This run uses the ASAP7 PDK with modified .lib files. The gates' delay, capacitance and power values were changed, so the results differ from those of the original ASAP7. The other PDK files (.lef, .gds, wire RC) are unchanged.

**src/rtl/am_handler_counter.sv**
```systemverilog
// am_handler_counter
//   Counts Active Message handler packets per local kernel and raises a level
//   interrupt per kernel once its count reaches a programmable threshold.
//   All kernels share one AXI4-Lite slave with a 16-byte window per kernel:
//     +0x0 COUNT (RO), +0x4 THRESHOLD (RW, byte strobes),
//     +0x8 CTRL (bit0 IRQ_EN, bit1 CLR self-clearing),
//     +0xC STATUS (bit0 PENDING, write-1-to-clear).
//   Optional feature macro: AM_HANDLER_DROP_CNT_EN adds a 32-bit saturating
//   DROP_COUNT at window NUM_KERNELS, offset 0x0 (read-only, any write clears).

module am_handler_counter #(
    parameter int NUM_KERNELS = 16,
    parameter int ADDR_WIDTH  = 12,
    parameter int DATA_WIDTH  = 32,
    parameter int STRB_WIDTH  = DATA_WIDTH / 8,
    parameter int CNT_WIDTH   = 16
) (
    input  logic                   clock,
    input  logic                   reset,
    input  logic [15:0]            address_offset,
    input  logic [63:0]            axis_handler_tdata,
    input  logic                   axis_handler_tvalid,
    input  logic                   axis_handler_tlast,
    output logic                   axis_handler_tready,
    input  logic                   s_axi_ctrl_bus_AWVALID,
    output logic                   s_axi_ctrl_bus_AWREADY,
    input  logic [ADDR_WIDTH-1:0]  s_axi_ctrl_bus_AWADDR,
    input  logic                   s_axi_ctrl_bus_WVALID,
    output logic                   s_axi_ctrl_bus_WREADY,
    input  logic [DATA_WIDTH-1:0]  s_axi_ctrl_bus_WDATA,
    input  logic [STRB_WIDTH-1:0]  s_axi_ctrl_bus_WSTRB,
    output logic                   s_axi_ctrl_bus_BVALID,
    input  logic                   s_axi_ctrl_bus_BREADY,
    output logic [1:0]             s_axi_ctrl_bus_BRESP,
    input  logic                   s_axi_ctrl_bus_ARVALID,
    output logic                   s_axi_ctrl_bus_ARREADY,
    input  logic [ADDR_WIDTH-1:0]  s_axi_ctrl_bus_ARADDR,
    output logic                   s_axi_ctrl_bus_RVALID,
    input  logic                   s_axi_ctrl_bus_RREADY,
    output logic [DATA_WIDTH-1:0]  s_axi_ctrl_bus_RDATA,
    output logic [1:0]             s_axi_ctrl_bus_RRESP,
    output logic [NUM_KERNELS-1:0] interrupt
);

    localparam int                   WIN_W      = ADDR_WIDTH - 4;
    localparam logic [CNT_WIDTH-1:0] CNT_MAX    = {CNT_WIDTH{1'b1}};
    localparam logic [CNT_WIDTH-1:0] CNT_ONE    = CNT_WIDTH'(1);
    localparam logic [15:0]          NK_16      = 16'(NUM_KERNELS);
    localparam logic [WIN_W-1:0]     NK_WIN     = WIN_W'(NUM_KERNELS);
    localparam logic [1:0]           RESP_OKAY  = 2'b00;
    localparam logic [1:0]           RESP_SLVERR = 2'b10;
    localparam logic [1:0]           REG_COUNT  = 2'd0;
    localparam logic [1:0]           REG_THR    = 2'd1;
    localparam logic [1:0]           REG_CTRL   = 2'd2;
    localparam logic [1:0]           REG_STATUS = 2'd3;

    typedef enum logic {
        ST_IDLE  = 1'b0,
        ST_DRAIN = 1'b1
    } stream_state_e;

    // Read-mux word for one kernel window; CLR always reads back as 0.
    function automatic logic [DATA_WIDTH-1:0] kernel_word(
        input logic [1:0]           reg_sel,
        input logic [CNT_WIDTH-1:0] cnt,
        input logic [CNT_WIDTH-1:0] thr,
        input logic                 en,
        input logic                 pend
    );
        logic [DATA_WIDTH-1:0] w;
        case (reg_sel)
            REG_COUNT:  w = DATA_WIDTH'(cnt);
            REG_THR:    w = DATA_WIDTH'(thr);
            REG_CTRL:   w = {{(DATA_WIDTH-1){1'b0}}, en};
            REG_STATUS: w = {{(DATA_WIDTH-1){1'b0}}, pend};
            default:    w = {DATA_WIDTH{1'b0}};
        endcase
        return w;
    endfunction

    // ------------------------------------------------------------------
    // Stream side
    // ------------------------------------------------------------------
    stream_state_e          state_q, state_d;
    logic                   tready_q;
    logic                   beat_s;
    logic                   hdr_s;
    logic                   in_range_s;
    logic                   drop_s;
    logic [15:0]            kid_s;
    logic [NUM_KERNELS-1:0] inc_s;

    assign beat_s = axis_handler_tvalid & tready_q;

    // Stream FSM state register; tready rises on the first edge after reset.
    always_ff @(posedge clock or posedge reset) begin
        if (reset) begin
            state_q  <= ST_IDLE;
            tready_q <= 1'b0;
        end else begin
            state_q  <= state_d;
            tready_q <= 1'b1;
        end
    end

    // Stream FSM next state: multi-beat packets are drained to their tlast beat.
    always_comb begin
        state_d = state_q;
        case (state_q)
            ST_IDLE: begin
                if (beat_s && !axis_handler_tlast) state_d = ST_DRAIN;
                else                               state_d = ST_IDLE;
            end
            ST_DRAIN: begin
                if (beat_s && axis_handler_tlast) state_d = ST_IDLE;
                else                              state_d = ST_DRAIN;
            end
            default: state_d = ST_IDLE;
        endcase
    end

    // Stream FSM outputs: header decode into a one-hot kernel increment.
    always_comb begin
        kid_s = axis_handler_tdata[15:0] - address_offset;
        if (state_q == ST_IDLE) hdr_s = beat_s;
        else                    hdr_s = 1'b0;
        in_range_s = (kid_s < NK_16);
        drop_s     = hdr_s & ~in_range_s;
        for (int i = 0; i < NUM_KERNELS; i++) begin
            inc_s[i] = hdr_s & in_range_s & (kid_s == 16'(i));
        end
    end

    // ------------------------------------------------------------------
    // AXI-Lite write path
    // ------------------------------------------------------------------
    logic                  awready_q, awready_d;
    logic                  wready_q, wready_d;
    logic                  bvalid_q, bvalid_d;
    logic [1:0]            bresp_q, bresp_d;
    logic                  aw_held_q, aw_held_d;
    logic                  w_held_q, w_held_d;
    logic [ADDR_WIDTH-1:0] awaddr_q, awaddr_d;
    logic [DATA_WIDTH-1:0] wdata_q, wdata_d;
    logic [STRB_WIDTH-1:0] wstrb_q, wstrb_d;
    logic                  wr_fire_s;
    logic                  wr_ok_s;
    logic                  drop_clr_s;
    logic [WIN_W-1:0]      wr_win_s;
    logic [1:0]            wr_reg_s;

    assign wr_fire_s = aw_held_q & w_held_q;
    assign wr_win_s  = awaddr_q[ADDR_WIDTH-1:4];
    assign wr_reg_s  = awaddr_q[3:2];

    // Write address decode: which windows answer OKAY and whether DROP_COUNT is hit.
    always_comb begin
`ifdef AM_HANDLER_DROP_CNT_EN
        drop_clr_s = wr_fire_s & (wr_win_s == NK_WIN) & (wr_reg_s == REG_COUNT);
        wr_ok_s    = (wr_win_s < NK_WIN) | ((wr_win_s == NK_WIN) & (wr_reg_s == REG_COUNT));
`else
        drop_clr_s = 1'b0;
        wr_ok_s    = (wr_win_s < NK_WIN);
`endif
    end

    // Write channel handshake: hold AW and W independently, commit when both held.
    always_comb begin
        aw_held_d = aw_held_q;
        awaddr_d  = awaddr_q;
        w_held_d  = w_held_q;
        wdata_d   = wdata_q;
        wstrb_d   = wstrb_q;
        bresp_d   = bresp_q;
        if (wr_fire_s) begin
            aw_held_d = 1'b0;
            w_held_d  = 1'b0;
        end else begin
            if (s_axi_ctrl_bus_AWVALID && awready_q) begin
                aw_held_d = 1'b1;
                awaddr_d  = s_axi_ctrl_bus_AWADDR;
            end else begin
                aw_held_d = aw_held_q;
            end
            if (s_axi_ctrl_bus_WVALID && wready_q) begin
                w_held_d = 1'b1;
                wdata_d  = s_axi_ctrl_bus_WDATA;
                wstrb_d  = s_axi_ctrl_bus_WSTRB;
            end else begin
                w_held_d = w_held_q;
            end
        end
        if (bvalid_q) begin
            bvalid_d = ~s_axi_ctrl_bus_BREADY;
        end else begin
            bvalid_d = wr_fire_s;
            if (wr_fire_s) bresp_d = wr_ok_s ? RESP_OKAY : RESP_SLVERR;
            else           bresp_d = bresp_q;
        end
        awready_d = ~aw_held_d & ~bvalid_d;
        wready_d  = ~w_held_d & ~bvalid_d;
    end

    // Write channel registers.
    always_ff @(posedge clock or posedge reset) begin
        if (reset) begin
            awready_q <= 1'b0;
            wready_q  <= 1'b0;
            bvalid_q  <= 1'b0;
            bresp_q   <= RESP_OKAY;
            aw_held_q <= 1'b0;
            w_held_q  <= 1'b0;
            awaddr_q  <= {ADDR_WIDTH{1'b0}};
            wdata_q   <= {DATA_WIDTH{1'b0}};
            wstrb_q   <= {STRB_WIDTH{1'b0}};
        end else begin
            awready_q <= awready_d;
            wready_q  <= wready_d;
            bvalid_q  <= bvalid_d;
            bresp_q   <= bresp_d;
            aw_held_q <= aw_held_d;
            w_held_q  <= w_held_d;
            awaddr_q  <= awaddr_d;
            wdata_q   <= wdata_d;
            wstrb_q   <= wstrb_d;
        end
    end

    // ------------------------------------------------------------------
    // Per-kernel register file
    // ------------------------------------------------------------------
    logic [CNT_WIDTH-1:0]   count_q     [NUM_KERNELS];
    logic [CNT_WIDTH-1:0]   count_d     [NUM_KERNELS];
    logic [CNT_WIDTH-1:0]   threshold_q [NUM_KERNELS];
    logic [CNT_WIDTH-1:0]   threshold_d [NUM_KERNELS];
    logic [NUM_KERNELS-1:0] irq_en_q, irq_en_d;
    logic [NUM_KERNELS-1:0] pending_q, pending_d;
    logic [NUM_KERNELS-1:0] interrupt_q;
    logic [NUM_KERNELS-1:0] wr_sel_s, clr_s, w1c_s, hit_s;

    // Next-state for counters, thresholds, enables and pending flags.
    always_comb begin
        for (int i = 0; i < NUM_KERNELS; i++) begin
            wr_sel_s[i] = wr_fire_s & (wr_win_s == WIN_W'(i));
            clr_s[i]    = wr_sel_s[i] & (wr_reg_s == REG_CTRL) & wstrb_q[0] & wdata_q[1];
            w1c_s[i]    = wr_sel_s[i] & (wr_reg_s == REG_STATUS) & wstrb_q[0] & wdata_q[0];

            // IRQ_EN follows bit 0 of a CTRL write with byte 0 enabled.
            if (wr_sel_s[i] && (wr_reg_s == REG_CTRL) && wstrb_q[0]) irq_en_d[i] = wdata_q[0];
            else                                                     irq_en_d[i] = irq_en_q[i];

            // THRESHOLD honours byte strobes bit by bit.
            for (int b = 0; b < CNT_WIDTH; b++) begin
                if (wr_sel_s[i] && (wr_reg_s == REG_THR) && wstrb_q[b/8]) threshold_d[i][b] = wdata_q[b];
                else                                                      threshold_d[i][b] = threshold_q[i][b];
            end

            // A clear coinciding with an increment keeps the increment.
            if (clr_s[i]) begin
                count_d[i] = inc_s[i] ? CNT_ONE : {CNT_WIDTH{1'b0}};
            end else if (inc_s[i] && (count_q[i] != CNT_MAX)) begin
                count_d[i] = count_q[i] + CNT_ONE;
            end else begin
                count_d[i] = count_q[i];
            end

            // The clear wins for one cycle; a still-met threshold re-sets on the next.
            hit_s[i] = (threshold_q[i] != {CNT_WIDTH{1'b0}}) & (count_q[i] >= threshold_q[i]);
            if (w1c_s[i])      pending_d[i] = 1'b0;
            else if (hit_s[i]) pending_d[i] = 1'b1;
            else               pending_d[i] = pending_q[i];
        end
    end

    // Per-kernel register storage and registered interrupt outputs.
    always_ff @(posedge clock or posedge reset) begin
        if (reset) begin
            for (int i = 0; i < NUM_KERNELS; i++) begin
                count_q[i]     <= {CNT_WIDTH{1'b0}};
                threshold_q[i] <= {CNT_WIDTH{1'b0}};
            end
            irq_en_q    <= {NUM_KERNELS{1'b0}};
            pending_q   <= {NUM_KERNELS{1'b0}};
            interrupt_q <= {NUM_KERNELS{1'b0}};
        end else begin
            for (int i = 0; i < NUM_KERNELS; i++) begin
                count_q[i]     <= count_d[i];
                threshold_q[i] <= threshold_d[i];
            end
            irq_en_q    <= irq_en_d;
            pending_q   <= pending_d;
            interrupt_q <= pending_q & irq_en_q;
        end
    end

`ifdef AM_HANDLER_DROP_CNT_EN
    // ------------------------------------------------------------------
    // Dropped-packet counter
    // ------------------------------------------------------------------
    logic [31:0] drop_q, drop_d;

    // DROP_COUNT next state: saturating, cleared by any write, a coincident drop survives.
    always_comb begin
        if (drop_clr_s)                         drop_d = drop_s ? 32'd1 : 32'd0;
        else if (drop_s && (drop_q != 32'hFFFF_FFFF)) drop_d = drop_q + 32'd1;
        else                                    drop_d = drop_q;
    end

    // DROP_COUNT register.
    always_ff @(posedge clock or posedge reset) begin
        if (reset) drop_q <= 32'd0;
        else       drop_q <= drop_d;
    end
`endif

    // ------------------------------------------------------------------
    // AXI-Lite read path
    // ------------------------------------------------------------------
    logic                  arready_q, arready_d;
    logic                  rvalid_q, rvalid_d;
    logic [DATA_WIDTH-1:0] rdata_q, rdata_d;
    logic [1:0]            rresp_q, rresp_d;
    logic                  ar_hs_s;
    logic [WIN_W-1:0]      rd_win_s;
    logic [1:0]            rd_reg_s;
    logic [DATA_WIDTH-1:0] rd_data_s;
    logic                  rd_ok_s;

    assign ar_hs_s  = s_axi_ctrl_bus_ARVALID & arready_q;
    assign rd_win_s = s_axi_ctrl_bus_ARADDR[ADDR_WIDTH-1:4];
    assign rd_reg_s = s_axi_ctrl_bus_ARADDR[3:2];

    // Read mux: OR of the selected window; unmatched windows yield 0.
    always_comb begin
        rd_data_s = {DATA_WIDTH{1'b0}};
        for (int i = 0; i < NUM_KERNELS; i++) begin
            rd_data_s = rd_data_s | ({DATA_WIDTH{rd_win_s == WIN_W'(i)}} &
                        kernel_word(rd_reg_s, count_q[i], threshold_q[i], irq_en_q[i], pending_q[i]));
        end
`ifdef AM_HANDLER_DROP_CNT_EN
        rd_data_s = rd_data_s | ({DATA_WIDTH{(rd_win_s == NK_WIN) & (rd_reg_s == REG_COUNT)}} &
                    DATA_WIDTH'(drop_q));
        rd_ok_s   = (rd_win_s < NK_WIN) | ((rd_win_s == NK_WIN) & (rd_reg_s == REG_COUNT));
`else
        rd_ok_s   = (rd_win_s < NK_WIN);
`endif
    end

    // Read channel next state: capture on AR handshake, hold until RREADY.
    always_comb begin
        rdata_d = rdata_q;
        rresp_d = rresp_q;
        if (rvalid_q) begin
            rvalid_d = ~s_axi_ctrl_bus_RREADY;
        end else if (ar_hs_s) begin
            rvalid_d = 1'b1;
            rdata_d  = rd_data_s;
            rresp_d  = rd_ok_s ? RESP_OKAY : RESP_SLVERR;
        end else begin
            rvalid_d = 1'b0;
        end
        arready_d = ~rvalid_d;
    end

    // Read channel registers.
    always_ff @(posedge clock or posedge reset) begin
        if (reset) begin
            arready_q <= 1'b0;
            rvalid_q  <= 1'b0;
            rdata_q   <= {DATA_WIDTH{1'b0}};
            rresp_q   <= RESP_OKAY;
        end else begin
            arready_q <= arready_d;
            rvalid_q  <= rvalid_d;
            rdata_q   <= rdata_d;
            rresp_q   <= rresp_d;
        end
    end

    // Address bits [1:0], payload upper bits and unused strobe/data bits are don't-care.
    logic unused_s;
    assign unused_s = ^{axis_handler_tdata[63:16], awaddr_q[1:0], s_axi_ctrl_bus_ARADDR[1:0],
                        wdata_q, wstrb_q, drop_s, drop_clr_s};

    assign axis_handler_tready    = tready_q;
    assign s_axi_ctrl_bus_AWREADY = awready_q;
    assign s_axi_ctrl_bus_WREADY  = wready_q;
    assign s_axi_ctrl_bus_BVALID  = bvalid_q;
    assign s_axi_ctrl_bus_BRESP   = bresp_q;
    assign s_axi_ctrl_bus_ARREADY = arready_q;
    assign s_axi_ctrl_bus_RVALID  = rvalid_q;
    assign s_axi_ctrl_bus_RDATA   = rdata_q;
    assign s_axi_ctrl_bus_RRESP   = rresp_q;
    assign interrupt              = interrupt_q;

endmodule

```
**config.mk**
```make
export PLATFORM = asap7
export DESIGN_NAME = am_handler_counter
export DESIGN_NICKNAME = d
export VERILOG_FILES = /design/src/rtl/am_handler_counter.sv
export SDC_FILE = /design/constraint.sdc
export NUM_CORES = 2
export LEC_CHECK = 0
export ABC_AREA = 1
export ABC_CLOCK_PERIOD_IN_PS = 1120
export BC_NLDM_LIB_FILES = /design/modified/asap7sc7p5t_AO_RVT_FF_nldm_211120.lib /design/modified/asap7sc7p5t_INVBUF_RVT_FF_nldm_220122.lib /design/modified/asap7sc7p5t_OA_RVT_FF_nldm_211120.lib /design/modified/asap7sc7p5t_SIMPLE_RVT_FF_nldm_211120.lib /design/modified/asap7sc7p5t_SEQ_RVT_FF_nldm_220123.lib
export BUFFER_PORTS_ARGS = -buffer_cell BUFx3_ASAP7_75t_R
export CORE_UTILIZATION = 55
export CORNER = BC
export CTS_CLUSTER_SIZE = 12
export DETAILED_ROUTE_END_ITERATION = 10
export PLACE_DENSITY = 0.83
export SLEW_MARGIN = 25
export SYNTH_ARGS = -nofsm -noshare
export SYNTH_HDL_FRONTEND = slang
export SYNTH_SLANG_ARGS = --single-unit
```
**constraint.sdc**
```tcl
# times in ps, capacitances in fF
create_clock -name clock -period 1120 [get_ports clock]
set_input_delay 168 -clock clock [delete_from_list [all_inputs] [get_ports clock]]
set_output_delay 168 -clock clock [all_outputs]
set_load 1 [all_outputs]
```
**asap7_excerpts/config.mk**
```make
# Some lines of asap7/config.mk
# A value set with ?= is a default, which the design's own settings replace.
export DONT_USE_CELLS          = *x1p*_ASAP7* *xp*_ASAP7*
export DONT_USE_CELLS          += SDF* ICG*
export IO_PLACER_H             ?= M4
export IO_PLACER_V             ?= M5
export MIN_ROUTING_LAYER       ?= M2
export MIN_CLK_ROUTING_LAYER   ?= M4
export MAX_ROUTING_LAYER       ?= M7
```
**asap7_excerpts/tech.lef**
```lef
# Some lines of asap7/lef/asap7_tech_1x_201209.lef
LAYER M1
  TYPE ROUTING ;
  DIRECTION VERTICAL ;
  PITCH 0.036 ;
  WIDTH 0.018 ;
END M1
LAYER M2
  TYPE ROUTING ;
  DIRECTION HORIZONTAL ;
  WIDTH 0.018 ;
  PITCH 0.045 0.036 ;
END M2
LAYER M3
  TYPE ROUTING ;
  DIRECTION VERTICAL ;
  PITCH 0.036 ;
  WIDTH 0.018 ;
END M3
LAYER M4
  TYPE ROUTING ;
  DIRECTION HORIZONTAL ;
  PITCH 0.048 ;
  WIDTH 0.024 ;
END M4
LAYER M5
  TYPE ROUTING ;
  DIRECTION VERTICAL ;
  PITCH 0.048 ;
  WIDTH 0.024 ;
END M5
LAYER M6
  TYPE ROUTING ;
  DIRECTION HORIZONTAL ;
  PITCH 0.064 ;
  WIDTH 0.032 ;
END M6
LAYER M7
  TYPE ROUTING ;
  DIRECTION VERTICAL ;
  PITCH 0.064 ;
  WIDTH 0.032 ;
  TYPE ROUTING ;
  DIRECTION VERTICAL ;
END M7
# Some lines of asap7/lef/asap7sc7p5t_28_R_1x_220121a.lef
SITE asap7sc7p5t
  CLASS CORE ;
  SIZE 0.054 BY 0.270 ;
END asap7sc7p5t
```
**asap7_excerpts/setRC.tcl**
```tcl
# Some lines of asap7/setRC.tcl
# kohm/um and fF/um, for estimates until the routed wires are extracted.
set_layer_rc -layer M2 -resistance 4.62311E-02 -capacitance 1.84542E-01
set_layer_rc -layer M3 -resistance 3.63251E-02 -capacitance 1.53955E-01
set_layer_rc -layer M4 -resistance 2.03083E-02 -capacitance 1.89434E-01
set_layer_rc -layer M5 -resistance 1.93005E-02 -capacitance 1.71593E-01
set_layer_rc -layer M6 -resistance 1.18619E-02 -capacitance 1.76146E-01
set_layer_rc -layer M7 -resistance 1.25311E-02 -capacitance 1.47030E-01
set_wire_rc -signal -resistance 3.23151E-02 -capacitance 1.73323E-01
set_wire_rc -clock -resistance 5.13971E-02 -capacitance 1.44549E-01
```
**asap7_excerpts/modified/cells.lib**
```liberty
/* modified .lib: these are not the original PDK's values */
/* An excerpt, not the whole library; the values are the modified ones that the flow read. It holds,
   for a selection of cell families, the type with the most total area after synthesis. It also
   covers part of the worst setup path after layout. Some of that path's arcs have their delay
   table, with only the index points near the path's slews and loads. Of an arc's conditions, only
   those that set its delay on the path are kept. Further tables are examples, with their first few
   index points only. Units and nominal conditions, the same in each file, are given once.
   Everything else is left out. */
/* /design/modified/asap7sc7p5t_AO_RVT_FF_nldm_211120.lib (modified) */
library (asap7sc7p5t_AO_RVT_FF_nldm_211120) {
  delay_model : table_lookup;
  capacitive_load_unit (1,ff);
  leakage_power_unit : "1pW";
  time_unit : "1ps";
  voltage_unit : "1V";
  input_threshold_pct_fall : 50;
  input_threshold_pct_rise : 50;
  nom_voltage : 0.77;
  output_threshold_pct_fall : 50;
  output_threshold_pct_rise : 50;
  slew_lower_threshold_pct_fall : 10;
  slew_lower_threshold_pct_rise : 10;
  slew_upper_threshold_pct_fall : 90;
  slew_upper_threshold_pct_rise : 90;
  lu_table_template (delay_template_7x7_x1) {
    variable_1 : input_net_transition;
    variable_2 : total_output_net_capacitance;
  }
  cell (AO21x1_ASAP7_75t_R) {
    area : 0.08748;
    leakage_power () {
      value : 99.2383;
    }
    pin (Y) {
      direction : output;
      function : "(A1 * A2) + (B)";
    }
    pin (A1) {
      direction : input;
      capacitance : 0.719209;
    }
    pin (A2) {
      direction : input;
      capacitance : 0.735641;
    }
    pin (B) {
      direction : input;
      capacitance : 0.735977;
    }
  }
  cell (AOI211x1_ASAP7_75t_R) {
    area : 0.17496;
    pin (Y) {
      direction : output;
      function : "(!A1 * !B * !C) + (!A2 * !B * !C)";
      timing () {
        related_pin : "B";
        timing_sense : negative_unate;
        timing_type : combinational;
        when : "(!A1 * A2 * !C)";
        cell_fall (delay_template_7x7_x1) {
          index_1 ("40, 80, 160");
          index_2 ("0.72, 1.44, 2.88");
          values ( \
            "11.9645, 14.6379, 19.1468", \
            "15.5289, 19.0183, 24.9635", \
            "20.2241, 24.8195, 32.5958" \
          );
        }
      }
    }
    pin (A1) {
      direction : input;
      capacitance : 1.06229;
    }
    pin (A2) {
      direction : input;
      capacitance : 1.15652;
    }
    pin (B) {
      direction : input;
      capacitance : 1.13108;
    }
    pin (C) {
      direction : input;
      capacitance : 1.22923;
    }
  }
}
/* /design/modified/asap7sc7p5t_INVBUF_RVT_FF_nldm_220122.lib (modified) */
library (asap7sc7p5t_INVBUF_RVT_FF_nldm_211120) {
  lu_table_template (delay_template_7x7_x1) {
    variable_1 : input_net_transition;
    variable_2 : total_output_net_capacitance;
  }
  cell (BUFx2_ASAP7_75t_R) {
    area : 0.0729;
    leakage_power () {
      value : 106.114;
    }
    pin (Y) {
      direction : output;
      function : "A";
    }
    pin (A) {
      direction : input;
      capacitance : 0.542419;
    }
  }
  cell (BUFx3_ASAP7_75t_R) {
    area : 0.08748;
    pin (Y) {
      direction : output;
      function : "A";
      timing () {
        related_pin : "A";
        timing_sense : positive_unate;
        timing_type : combinational;
        cell_fall (delay_template_7x7_x1) {
          index_1 ("5, 10, 20");
          index_2 ("2.88, 5.76");
          values ( \
            "13.6478, 16.3371", \
            "15.2468, 17.9293", \
            "18.2965, 20.984" \
          );
        }
      }
    }
    pin (A) {
      direction : input;
      capacitance : 0.651902;
    }
  }
  cell (INVx1_ASAP7_75t_R) {
    area : 0.04374;
    leakage_power () {
      value : 46.315;
    }
    pin (Y) {
      direction : output;
      function : "!A";
    }
    pin (A) {
      direction : input;
      capacitance : 0.765762;
    }
  }
  cell (INVx2_ASAP7_75t_R) {
    area : 0.05832;
    pin (Y) {
      direction : output;
      function : "!A";
      timing () {
        related_pin : "A";
        timing_sense : negative_unate;
        timing_type : combinational;
        cell_fall (delay_template_7x7_x1) {
          index_1 ("20, 40, 80");
          index_2 ("1.44, 2.88");
          values ( \
            "5.90339, 8.27035", \
            "7.40856, 10.6074", \
            "9.15365, 13.3973" \
          );
        }
      }
    }
    pin (A) {
      direction : input;
      capacitance : 1.4789;
    }
  }
}
/* /design/modified/asap7sc7p5t_OA_RVT_FF_nldm_211120.lib (modified) */
library (asap7sc7p5t_OA_RVT_FF_nldm_211120) {
  lu_table_template (delay_template_7x7_x1) {
    variable_1 : input_net_transition;
    variable_2 : total_output_net_capacitance;
  }
  cell (OAI21x1_ASAP7_75t_R) {
    area : 0.11664;
    leakage_power () {
      value : 102.564;
    }
    pin (Y) {
      direction : output;
      function : "(!A1 * !A2) + (!B)";
      timing () {
        related_pin : "A2";
        timing_sense : negative_unate;
        timing_type : combinational;
        cell_rise (delay_template_7x7_x1) {
          index_1 ("20, 40");
          index_2 ("1.44, 2.88, 5.76");
          values ( \
            "18.6848, 24.5408, 35.3135", \
            "23.2523, 30.0373, 42.0392" \
          );
        }
      }
    }
    pin (A1) {
      direction : input;
      capacitance : 1.04094;
    }
    pin (A2) {
      direction : input;
      capacitance : 0.906293;
    }
    pin (B) {
      direction : input;
      capacitance : 1.15827;
    }
  }
}
/* /design/modified/asap7sc7p5t_SIMPLE_RVT_FF_nldm_211120.lib (modified) */
library (asap7sc7p5t_SIMPLE_RVT_FF_nldm_250407) {
  lu_table_template (delay_template_7x7) {
    variable_1 : input_net_transition;
    variable_2 : total_output_net_capacitance;
  }
  power_lut_template (power_template_7x7) {
    variable_1 : input_transition_time;
    variable_2 : total_output_net_capacitance;
  }
  cell (AND3x1_ASAP7_75t_R) {
    area : 0.08748;
    cell_leakage_power : 81.8925;
    leakage_power () {
      value : 81.8925;
    }
    pin (Y) {
      direction : output;
      function : "(A * B * C)";
      internal_power () {
        related_pin : "C";
        rise_power (power_template_7x7) {
          index_1 ("5, 10");
          index_2 ("0.72, 1.44, 2.88");
          values ( \
            "0.362125, 0.371959, 0.383826", \
            "0.351447, 0.361175, 0.373079" \
          );
        }
      }
    }
    pin (A) {
      direction : input;
      capacitance : 0.555324;
    }
    pin (B) {
      direction : input;
      capacitance : 0.52058;
    }
    pin (C) {
      direction : input;
      capacitance : 0.548604;
    }
  }
  cell (AND3x4_ASAP7_75t_R) {
    area : 0.20412;
    pin (Y) {
      direction : output;
      function : "(A * B * C)";
      timing () {
        related_pin : "C";
        timing_sense : positive_unate;
        timing_type : combinational;
        cell_fall (delay_template_7x7) {
          index_1 ("20, 40, 80");
          index_2 ("2.88, 5.76, 11.52");
          values ( \
            "21.171, 23.3028, 26.8001", \
            "26.5557, 28.7166, 32.2441", \
            "34.5364, 36.8933, 40.5927" \
          );
        }
      }
    }
    pin (A) {
      direction : input;
      capacitance : 0.922471;
    }
    pin (B) {
      direction : input;
      capacitance : 0.884603;
    }
    pin (C) {
      direction : input;
      capacitance : 0.914762;
    }
  }
  cell (MAJx2_ASAP7_75t_R) {
    area : 0.13122;
    cell_leakage_power : 129.735;
    leakage_power () {
      value : 129.735;
    }
    pin (Y) {
      direction : output;
      function : "(A * B) + (A * C) + (B * C)";
      timing () {
        related_pin : "A";
        timing_sense : positive_unate;
        timing_type : combinational;
        cell_rise (delay_template_7x7) {
          index_1 ("5, 10");
          index_2 ("1.44, 2.88, 5.76");
          values ( \
            "22.4394, 25.911, 31.8501", \
            "24.3896, 27.8559, 33.7805" \
          );
        }
      }
    }
    pin (A) {
      direction : input;
      capacitance : 0.554475;
    }
    pin (B) {
      direction : input;
      capacitance : 1.05059;
    }
    pin (C) {
      direction : input;
      capacitance : 0.90473;
    }
  }
  cell (NAND2x1_ASAP7_75t_R) {
    area : 0.08748;
    cell_leakage_power : 92.0087;
    leakage_power () {
      value : 92.0087;
    }
    pin (Y) {
      direction : output;
      function : "(!A) + (!B)";
      internal_power () {
        related_pin : "B";
        rise_power (power_template_7x7) {
          index_1 ("5, 10");
          index_2 ("0.72, 1.44, 2.88");
          values ( \
            "0.209784, 0.229361, 0.247274", \
            "0.191335, 0.208321, 0.228077" \
          );
        }
      }
    }
    pin (A) {
      direction : input;
      capacitance : 1.20846;
    }
    pin (B) {
      direction : input;
      capacitance : 1.21022;
    }
  }
  cell (NAND2x2_ASAP7_75t_R) {
    area : 0.1458;
    pin (Y) {
      direction : output;
      function : "(!A) + (!B)";
      timing () {
        related_pin : "A";
        timing_sense : negative_unate;
        timing_type : combinational;
        cell_rise (delay_template_7x7) {
          index_1 ("80, 160, 320");
          index_2 ("11.52, 23.04, 46.08");
          values ( \
            "45.3856, 63.5376, 94.4862", \
            "61.8378, 85.8382, 122.7", \
            "86.0456, 117.579, 166.33" \
          );
        }
      }
    }
    pin (A) {
      direction : input;
      capacitance : 2.35098;
    }
    pin (B) {
      direction : input;
      capacitance : 2.48837;
    }
  }
  cell (NOR2x1_ASAP7_75t_R) {
    area : 0.08748;
    cell_leakage_power : 55.0475;
    leakage_power () {
      value : 55.0475;
    }
    pin (Y) {
      direction : output;
      function : "(!A * !B)";
    }
    pin (A) {
      direction : input;
      capacitance : 0.806186;
    }
    pin (B) {
      direction : input;
      capacitance : 0.817101;
    }
  }
  cell (NOR2x2_ASAP7_75t_R) {
    area : 0.1458;
    pin (Y) {
      direction : output;
      function : "(!A * !B)";
      timing () {
        related_pin : "B";
        timing_sense : negative_unate;
        timing_type : combinational;
        cell_rise (delay_template_7x7) {
          index_1 ("5, 10");
          index_2 ("2.88, 5.76");
          values ( \
            "10.0062, 14.7281", \
            "11.8786, 16.6211" \
          );
        }
      }
    }
    pin (A) {
      direction : input;
      capacitance : 1.56015;
    }
    pin (B) {
      direction : input;
      capacitance : 1.64767;
    }
  }
  cell (OR5x1_ASAP7_75t_R) {
    area : 0.11664;
    cell_leakage_power : 114.953;
    leakage_power () {
      value : 114.953;
    }
    pin (Y) {
      direction : output;
      function : "(A) + (B) + (C) + (D) + (E)";
      timing () {
        related_pin : "A";
        timing_sense : positive_unate;
        timing_type : combinational;
        cell_rise (delay_template_7x7) {
          index_1 ("5, 10");
          index_2 ("0.72, 1.44, 2.88");
          values ( \
            "10.2188, 12.0445, 15.3577", \
            "11.5137, 13.3392, 16.6603" \
          );
        }
      }
    }
    pin (A) {
      direction : input;
      capacitance : 0.419832;
    }
    pin (B) {
      direction : input;
      capacitance : 0.386634;
    }
    pin (C) {
      direction : input;
      capacitance : 0.385151;
    }
    pin (D) {
      direction : input;
      capacitance : 0.385451;
    }
    pin (E) {
      direction : input;
      capacitance : 0.41562;
    }
  }
  cell (TIEHIx1_ASAP7_75t_R) {
    area : 0.04374;
    cell_leakage_power : 1.53078;
    leakage_power () {
      value : 1.53078;
    }
    pin (H) {
      direction : output;
      function : "1";
    }
  }
  cell (XOR2x1_ASAP7_75t_R) {
    area : 0.17496;
    pin (Y) {
      direction : output;
      function : "(A * !B) + (!A * B)";
      timing () {
        related_pin : "A";
        timing_sense : positive_unate;
        timing_type : combinational;
        when : "!B";
        cell_fall (delay_template_7x7) {
          index_1 ("5, 10");
          index_2 ("2.88, 5.76, 11.52");
          values ( \
            "25.5227, 30.6789, 39.8376", \
            "26.9688, 32.1353, 41.3178" \
          );
        }
      }
    }
    pin (A) {
      direction : input;
      capacitance : 1.59842;
    }
    pin (B) {
      direction : input;
      capacitance : 1.5951;
    }
  }
  cell (XOR2x2_ASAP7_75t_R) {
    area : 0.16038;
    cell_leakage_power : 160.874;
    leakage_power () {
      value : 160.874;
    }
    pin (Y) {
      direction : output;
      function : "(A * !B) + (!A * B)";
    }
    pin (A) {
      direction : input;
      capacitance : 0.936076;
    }
    pin (B) {
      direction : input;
      capacitance : 1.01684;
    }
  }
}
/* /design/modified/asap7sc7p5t_SEQ_RVT_FF_nldm_220123.lib (modified) */
library (asap7sc7p5t_SEQ_RVT_FF_nldm_220123) {
  lu_table_template (delay_template_7x7) {
    variable_1 : input_net_transition;
    variable_2 : total_output_net_capacitance;
  }
  power_lut_template (passive_power_template_7x1) {
    variable_1 : input_transition_time;
  }
  cell (DFFASRHQNx1_ASAP7_75t_R) {
    area : 0.37908;
    leakage_power () {
      value : 293.633;
    }
    pin (QN) {
      direction : output;
      function : "IQN";
      timing () {
        related_pin : "CLK";
        timing_sense : non_unate;
        timing_type : rising_edge;
        cell_rise (delay_template_7x7) {
          index_1 ("5, 10");
          index_2 ("0.72, 1.44, 2.88");
          values ( \
            "47.2882, 51.809, 59.2709", \
            "49.2275, 53.7613, 61.2268" \
          );
        }
      }
    }
    pin (CLK) {
      direction : input;
      capacitance : 0.442774;
      internal_power () {
        when : "(!D * !RESETN * !SETN * !QN)";
        rise_power (passive_power_template_7x1) {
          index_1 ("5, 10");
          values ( \
            "0.37464, 0.369219" \
          );
        }
      }
    }
    pin (D) {
      direction : input;
      capacitance : 0.548618;
    }
    pin (RESETN) {
      direction : input;
      capacitance : 0.70656;
    }
    pin (SETN) {
      direction : input;
      capacitance : 1.02472;
    }
    ff (IQN,IQNN) {
      clear : "!SETN";
      clocked_on : "CLK";
      next_state : "!D";
      preset : "!RESETN";
    }
  }
}
```
# results with the modified .lib
; The excerpt's cells in the synthesized netlist
[synth_cell_usage]
columns = lib_cell, n, total_area_um2
row1 = DFFASRHQNx1, 615, 233.134
row2 = NAND2x1, 528, 46.189
row3 = AND3x1, 495, 43.303
row4 = AO21x1, 484, 42.340
row5 = NOR2x1, 429, 37.529
row6 = INVx1, 834, 36.479
row7 = XOR2x2, 115, 18.444
row8 = BUFx2, 252, 18.371
row9 = OAI21x1, 64, 7.465
row10 = MAJx2, 55, 7.217
row11 = OR5x1, 51, 5.949
row12 = NAND2x2, 26, 3.791
row13 = NOR2x2, 15, 2.187
row14 = AOI211x1, 10, 1.750
row15 = BUFx3, 10, 0.875
row16 = XOR2x1, 3, 0.525
row17 = INVx2, 4, 0.233
row18 = AND3x4, 1, 0.204
row19 = TIEHIx1, 1, 0.044
row20 = types not in the excerpt (29), 1283, 151.078
row21 = all cells, 5275, 657.106

; Cell delays on the worst setup path of the routed design
; Loads are pin plus wire capacitance. Wire resistance can move a delay away from a plain table lookup.
[layout_path_start]
path_type = input-to-reg
port_arrival_ps = 168.0
[layout_arcs]
columns = lib_cell, arc, edges, input_wire_delay_ps, in_slew_ps, output_load_fF, arc_delay_ps, out_arrival_ps
row1 = BUFx3, A -> Y, fall -> fall, 0.0, 0.1, 2.89, 12.0, 180.1
row2 = XOR2x1, A -> Y, fall -> fall, 0.2, 8.2, 4.35, 28.8, 209.1
row3 = OAI21x1, A2 -> Y, fall -> rise, 0.4, 31.0, 2.92, 27.6, 237.2
row4 = AOI21x1, B -> Y, rise -> fall, 0.2, 37.3, 3.00, 15.4, 252.8
row5 = OA21x2, A1 -> Y, fall -> fall, 0.2, 19.6, 4.55, 36.4, 289.5
row6 = AND3x4, C -> Y, fall -> fall, 0.2, 23.9, 1.70, 21.3, 311.0
row7 = NOR2x2, B -> Y, fall -> rise, 0.1, 6.3, 3.27, 10.9, 322.0
row8 = NOR2x1, A -> Y, rise -> fall, 0.5, 17.6, 27.71, 86.5, 409.0
row9 = NAND2x2, A -> Y, fall -> rise, 1.4, 190.8, 22.36, 86.3, 496.7
row10 = AOI211x1, B -> Y, rise -> fall, 10.2, 124.3, 1.64, 23.2, 530.1
row11 = AOI21x1, B -> Y, fall -> rise, 0.2, 31.1, 1.81, 15.3, 545.5
row12 = INVx2, A -> Y, rise -> fall, 0.2, 21.1, 0.72, 4.8, 550.5
[layout_capture]
arrival_time_ps = 550.6
t_required_ps = 1192.6
slack_ps = 642.0

# results with the modified .lib
==> impl_metrics.env <==
export IMPL_drt_iter0_drc=1740
export IMPL_pre_cts_slack_ps=569
export IMPL_layout_common_cells="INVx1, TIEHIx1, DFFASRHQNx1, NAND2x1, AND3x1"
export IMPL_hold_violations=0
export IMPL_powerDensity_mw_per_mm2=2790
export IMPL_cts_setup_buffers=0
export IMPL_path_max_fanout=17
export IMPL_synthToLayoutAreaGrowth_pct=7.04
export IMPL_grt_pass1_vias=44609
export IMPL_via_count=53243
export IMPL_yosysWarnings=1
export IMPL_drc=0
export IMPL_fin_setup_tns_ps=0
export IMPL_cts_clk_slew_worst_paths_ps=10
export IMPL_synth_distinct_cells=48
export IMPL_cts_buffer_depth=3
export IMPL_p_leak_nw=531
export IMPL_cts_sinks=615
export IMPL_fmaxAchievable_mhz=2090
export IMPL_slew_viol_final=0
export IMPL_end_kind="flip-flop"
export IMPL_max_cap_viol_count=0
export IMPL_final_core_utilization=0.594
export IMPL_hold_path_class="reg2reg"
export IMPL_rsz0062_at_grt="no"
export IMPL_initial_utilization=0.555
export IMPL_regArea_um2=233
export IMPL_coreArea_mm2=0.00118
export IMPL_power_total_mw=1.96
export IMPL_ys_flop_type="DFFASRHQNx1"
export IMPL_die_w_um=36.6
export IMPL_async_flop_share=1.00
export IMPL_dp_cells=6077
export IMPL_cp_required_ps=1193
export IMPL_cts_hold_buf=0
export IMPL_clk_latency_ps=85
export IMPL_fillCellCount=5877
export IMPL_final_antenna_net_count=0
export IMPL_ys_seq_elements=615
export IMPL_grt_pass1_wl_um=27600
export IMPL_final_cell_area_um2=703
export IMPL_status="finished, final reports clean"
export IMPL_place_hpwl_um=14300
export IMPL_drt_pass1_iterations=7
export IMPL_r2r_end="count_q[241]"
export IMPL_r2r_setup_slack_ps=703
export IMPL_relSlewSlack=0.209
export IMPL_nets=5969
export IMPL_grt_max_degree=135
export IMPL_placed_cell_area_um2=684
export IMPL_setup_ws_ps=642
export IMPL_post_cts_resized=0
export IMPL_routed_wl_um=19700
export IMPL_hold_slack_ps=49.5
export IMPL_ys_seq_area_frac=0.355
export IMPL_arrival_ps=551
export IMPL_grt_overflow_total=0
export IMPL_viasPerCell=8.67
export IMPL_globalplace_congestion=0.726
export IMPL_r2r_cells=9
export IMPL_tightest_slew_ps=253
export IMPL_synthCells=5275
export IMPL_multi_input_area_um2=365
export IMPL_period_needed_ps=478
export IMPL_track_usage=0.170
export IMPL_critPathLaunchType="primary input"
export IMPL_die_area_mm2=0.00134
export IMPL_num_rows=127
export IMPL_crit_type="in2reg"
export IMPL_antenna_cells=0
export IMPL_cts_tree="built"
export IMPL_crit_end="count_q[224]"
export IMPL_r2r_start="wstrb_q[0]"
export IMPL_io_buffers=118
export IMPL_htree_levels=2
export IMPL_ios=207
export IMPL_root_buffer="BUFx8"
export IMPL_instances_no_fill=6139
export IMPL_drive_gt1_frac=0.127
export IMPL_setup_viol=0
export IMPL_clock_skew_ps=10.7
export IMPL_irDropWorstVdd_mv=2.46
export IMPL_syn_avg_cell_area_um2=0.125
export IMPL_period_share=0.427
export IMPL_syn_area_um2=657
export IMPL_startpoint="axis_handler_tdata[10]"
export IMPL_numCtsBuffers=57
export IMPL_wl_per_cell_um=3.21
export IMPL_die_y_um=36.6
export IMPL_mostFrequentLayoutCell="INVx1"
==> cell type report <==
type | instances | area share
inverters | 838 | 0.0523
clock inverters | 4 | 0.00160
multi-input cells | 3540 | 0.520
tie cells | 634 | 0.0394
well taps | 318 | 0.0132
repair buffers | 133 | 0.0175
clock buffers | 57 | 0.0250
flip-flops and latches | 615 | 0.331
==> worst min-delay path by stage <==
stage               cells past startpoint            to  slack (ps)          from
global route                            1   count_q[63]          50   count_q[63]
floorplan                               1  count_q[223]          47  count_q[223]
detailed placement                      1   count_q[63]          49   count_q[63]
global placement                        1   count_q[63]          48   count_q[63]
finish                                  1   count_q[63]          50   count_q[63]
CTS                                     1   count_q[63]          49   count_q[63]
==> report_power, final <==
group / leakage (nW) / total (mW) / switching [mW] / internal, mW
sequential: 102 / 0.790 / 0.0616 / 0.729
combinational: 406 / 0.571 / 0.416 / 0.155
clock: 22.7 / 0.603 / 0.317 / 0.285
total: 531 / 1.96 / 0.795 / 1.17
==> state kept, by name, summed over array words and instances, names as in the netlist <==
| signal | cells |
|---|---|
| count_q | 256 |
| threshold_q | 256 |
| interrupt | 16 |
| irq_en_q | 16 |
| pending_q | 16 |
| s_axi_ctrl_bus_RDATA | 16 |
| wdata_q | 16 |
| awaddr_q | 10 |
| wstrb_q | 2 |
| aw_held_q | 1 |
| axis_handler_tready | 1 |
| s_axi_ctrl_bus_ARREADY | 1 |
| s_axi_ctrl_bus_AWREADY | 1 |
| s_axi_ctrl_bus_BRESP | 1 |
| s_axi_ctrl_bus_BVALID | 1 |
| s_axi_ctrl_bus_RRESP | 1 |
| s_axi_ctrl_bus_RVALID | 1 |
| s_axi_ctrl_bus_WREADY | 1 |
| state_q | 1 |
| w_held_q | 1 |
==> layer usage <==
layer | wire length [um] | share of wire | global-route usage | up-vias
M7 | 0 | 0 | 0 | -
M6 | 113 | 0.0057 | 0.00203 | 4
M5 | 1270 | 0.065 | 0.0652 | 90
M4 | 4100 | 0.21 | 0.0914 | 893
M3 | 9060 | 0.46 | 0.327 | 5917
M2 | 5170 | 0.26 | 0.356 | 28195
M1 | - | - | - | 18144
==> Yosys cell counts, types with 4 or more instances <==
library cell,number,area share
INVx1,834,0.056
DFFASRHQNx1,615,0.35
NAND2x1,528,0.070
AND3x1,495,0.066
AO21x1,484,0.064
NOR2x1,429,0.057
AOI21x1,293,0.052
AO22x1,286,0.057
BUFx2,252,0.028
AND2x2,163,0.022
XOR2x2,115,0.028
AND4x1,85,0.013
AOI22x1,64,0.014
OAI21x1,64,0.011
MAJx2,55,0.011
OA21x2,55,0.0085
OR5x1,51,0.0091
OR3x1,49,0.0065
OR4x1,46,0.0071
OR2x2,42,0.0056
AND5x1,37,0.0066
AO221x1,30,0.0067
NAND2x2,26,0.0058
XNOR2x2,26,0.0063
NAND3x1,21,0.0051
OA211x2,17,0.0030
NOR2x2,15,0.0033
BUFx6f,13,0.0029
AOI221x1,12,0.0037
OA22x2,11,0.0024
AOI211x1,10,0.0027
BUFx3,10,0.0013
OAI22x1,8,0.0018
AO32x1,5,0.00089
BUFx4f,4,0.00071
INVx2,4,0.00036
==> critical path, stage by stage <==
cell	delay [ps]
BUFx3	12
XOR2x1	29
OAI21x1	28
AOI21x1	15
OA21x2	36
AND3x4	21
NOR2x2	11
NOR2x1	87
NAND2x2	86
AOI211x1	23
AOI21x1	15
INVx2	5
==> cells by family (layout without fill, tap and decap cells) <==
logic type / Yosys count / after routing / synth area share
flops: 615 / 615 / 0.355
xor+xnor: 144 / 144 / 0.0352
fa+ha+maj: 56 / 56 / 0.0113
compound gates: 1341 / 1341 / 0.230
other cells: 2 / 634 / 0.000133
simple gates: 1999 / 1999 / 0.280
buf+inv: 1118 / 1032 / 0.0892
(Power assumes the default switching activity.)
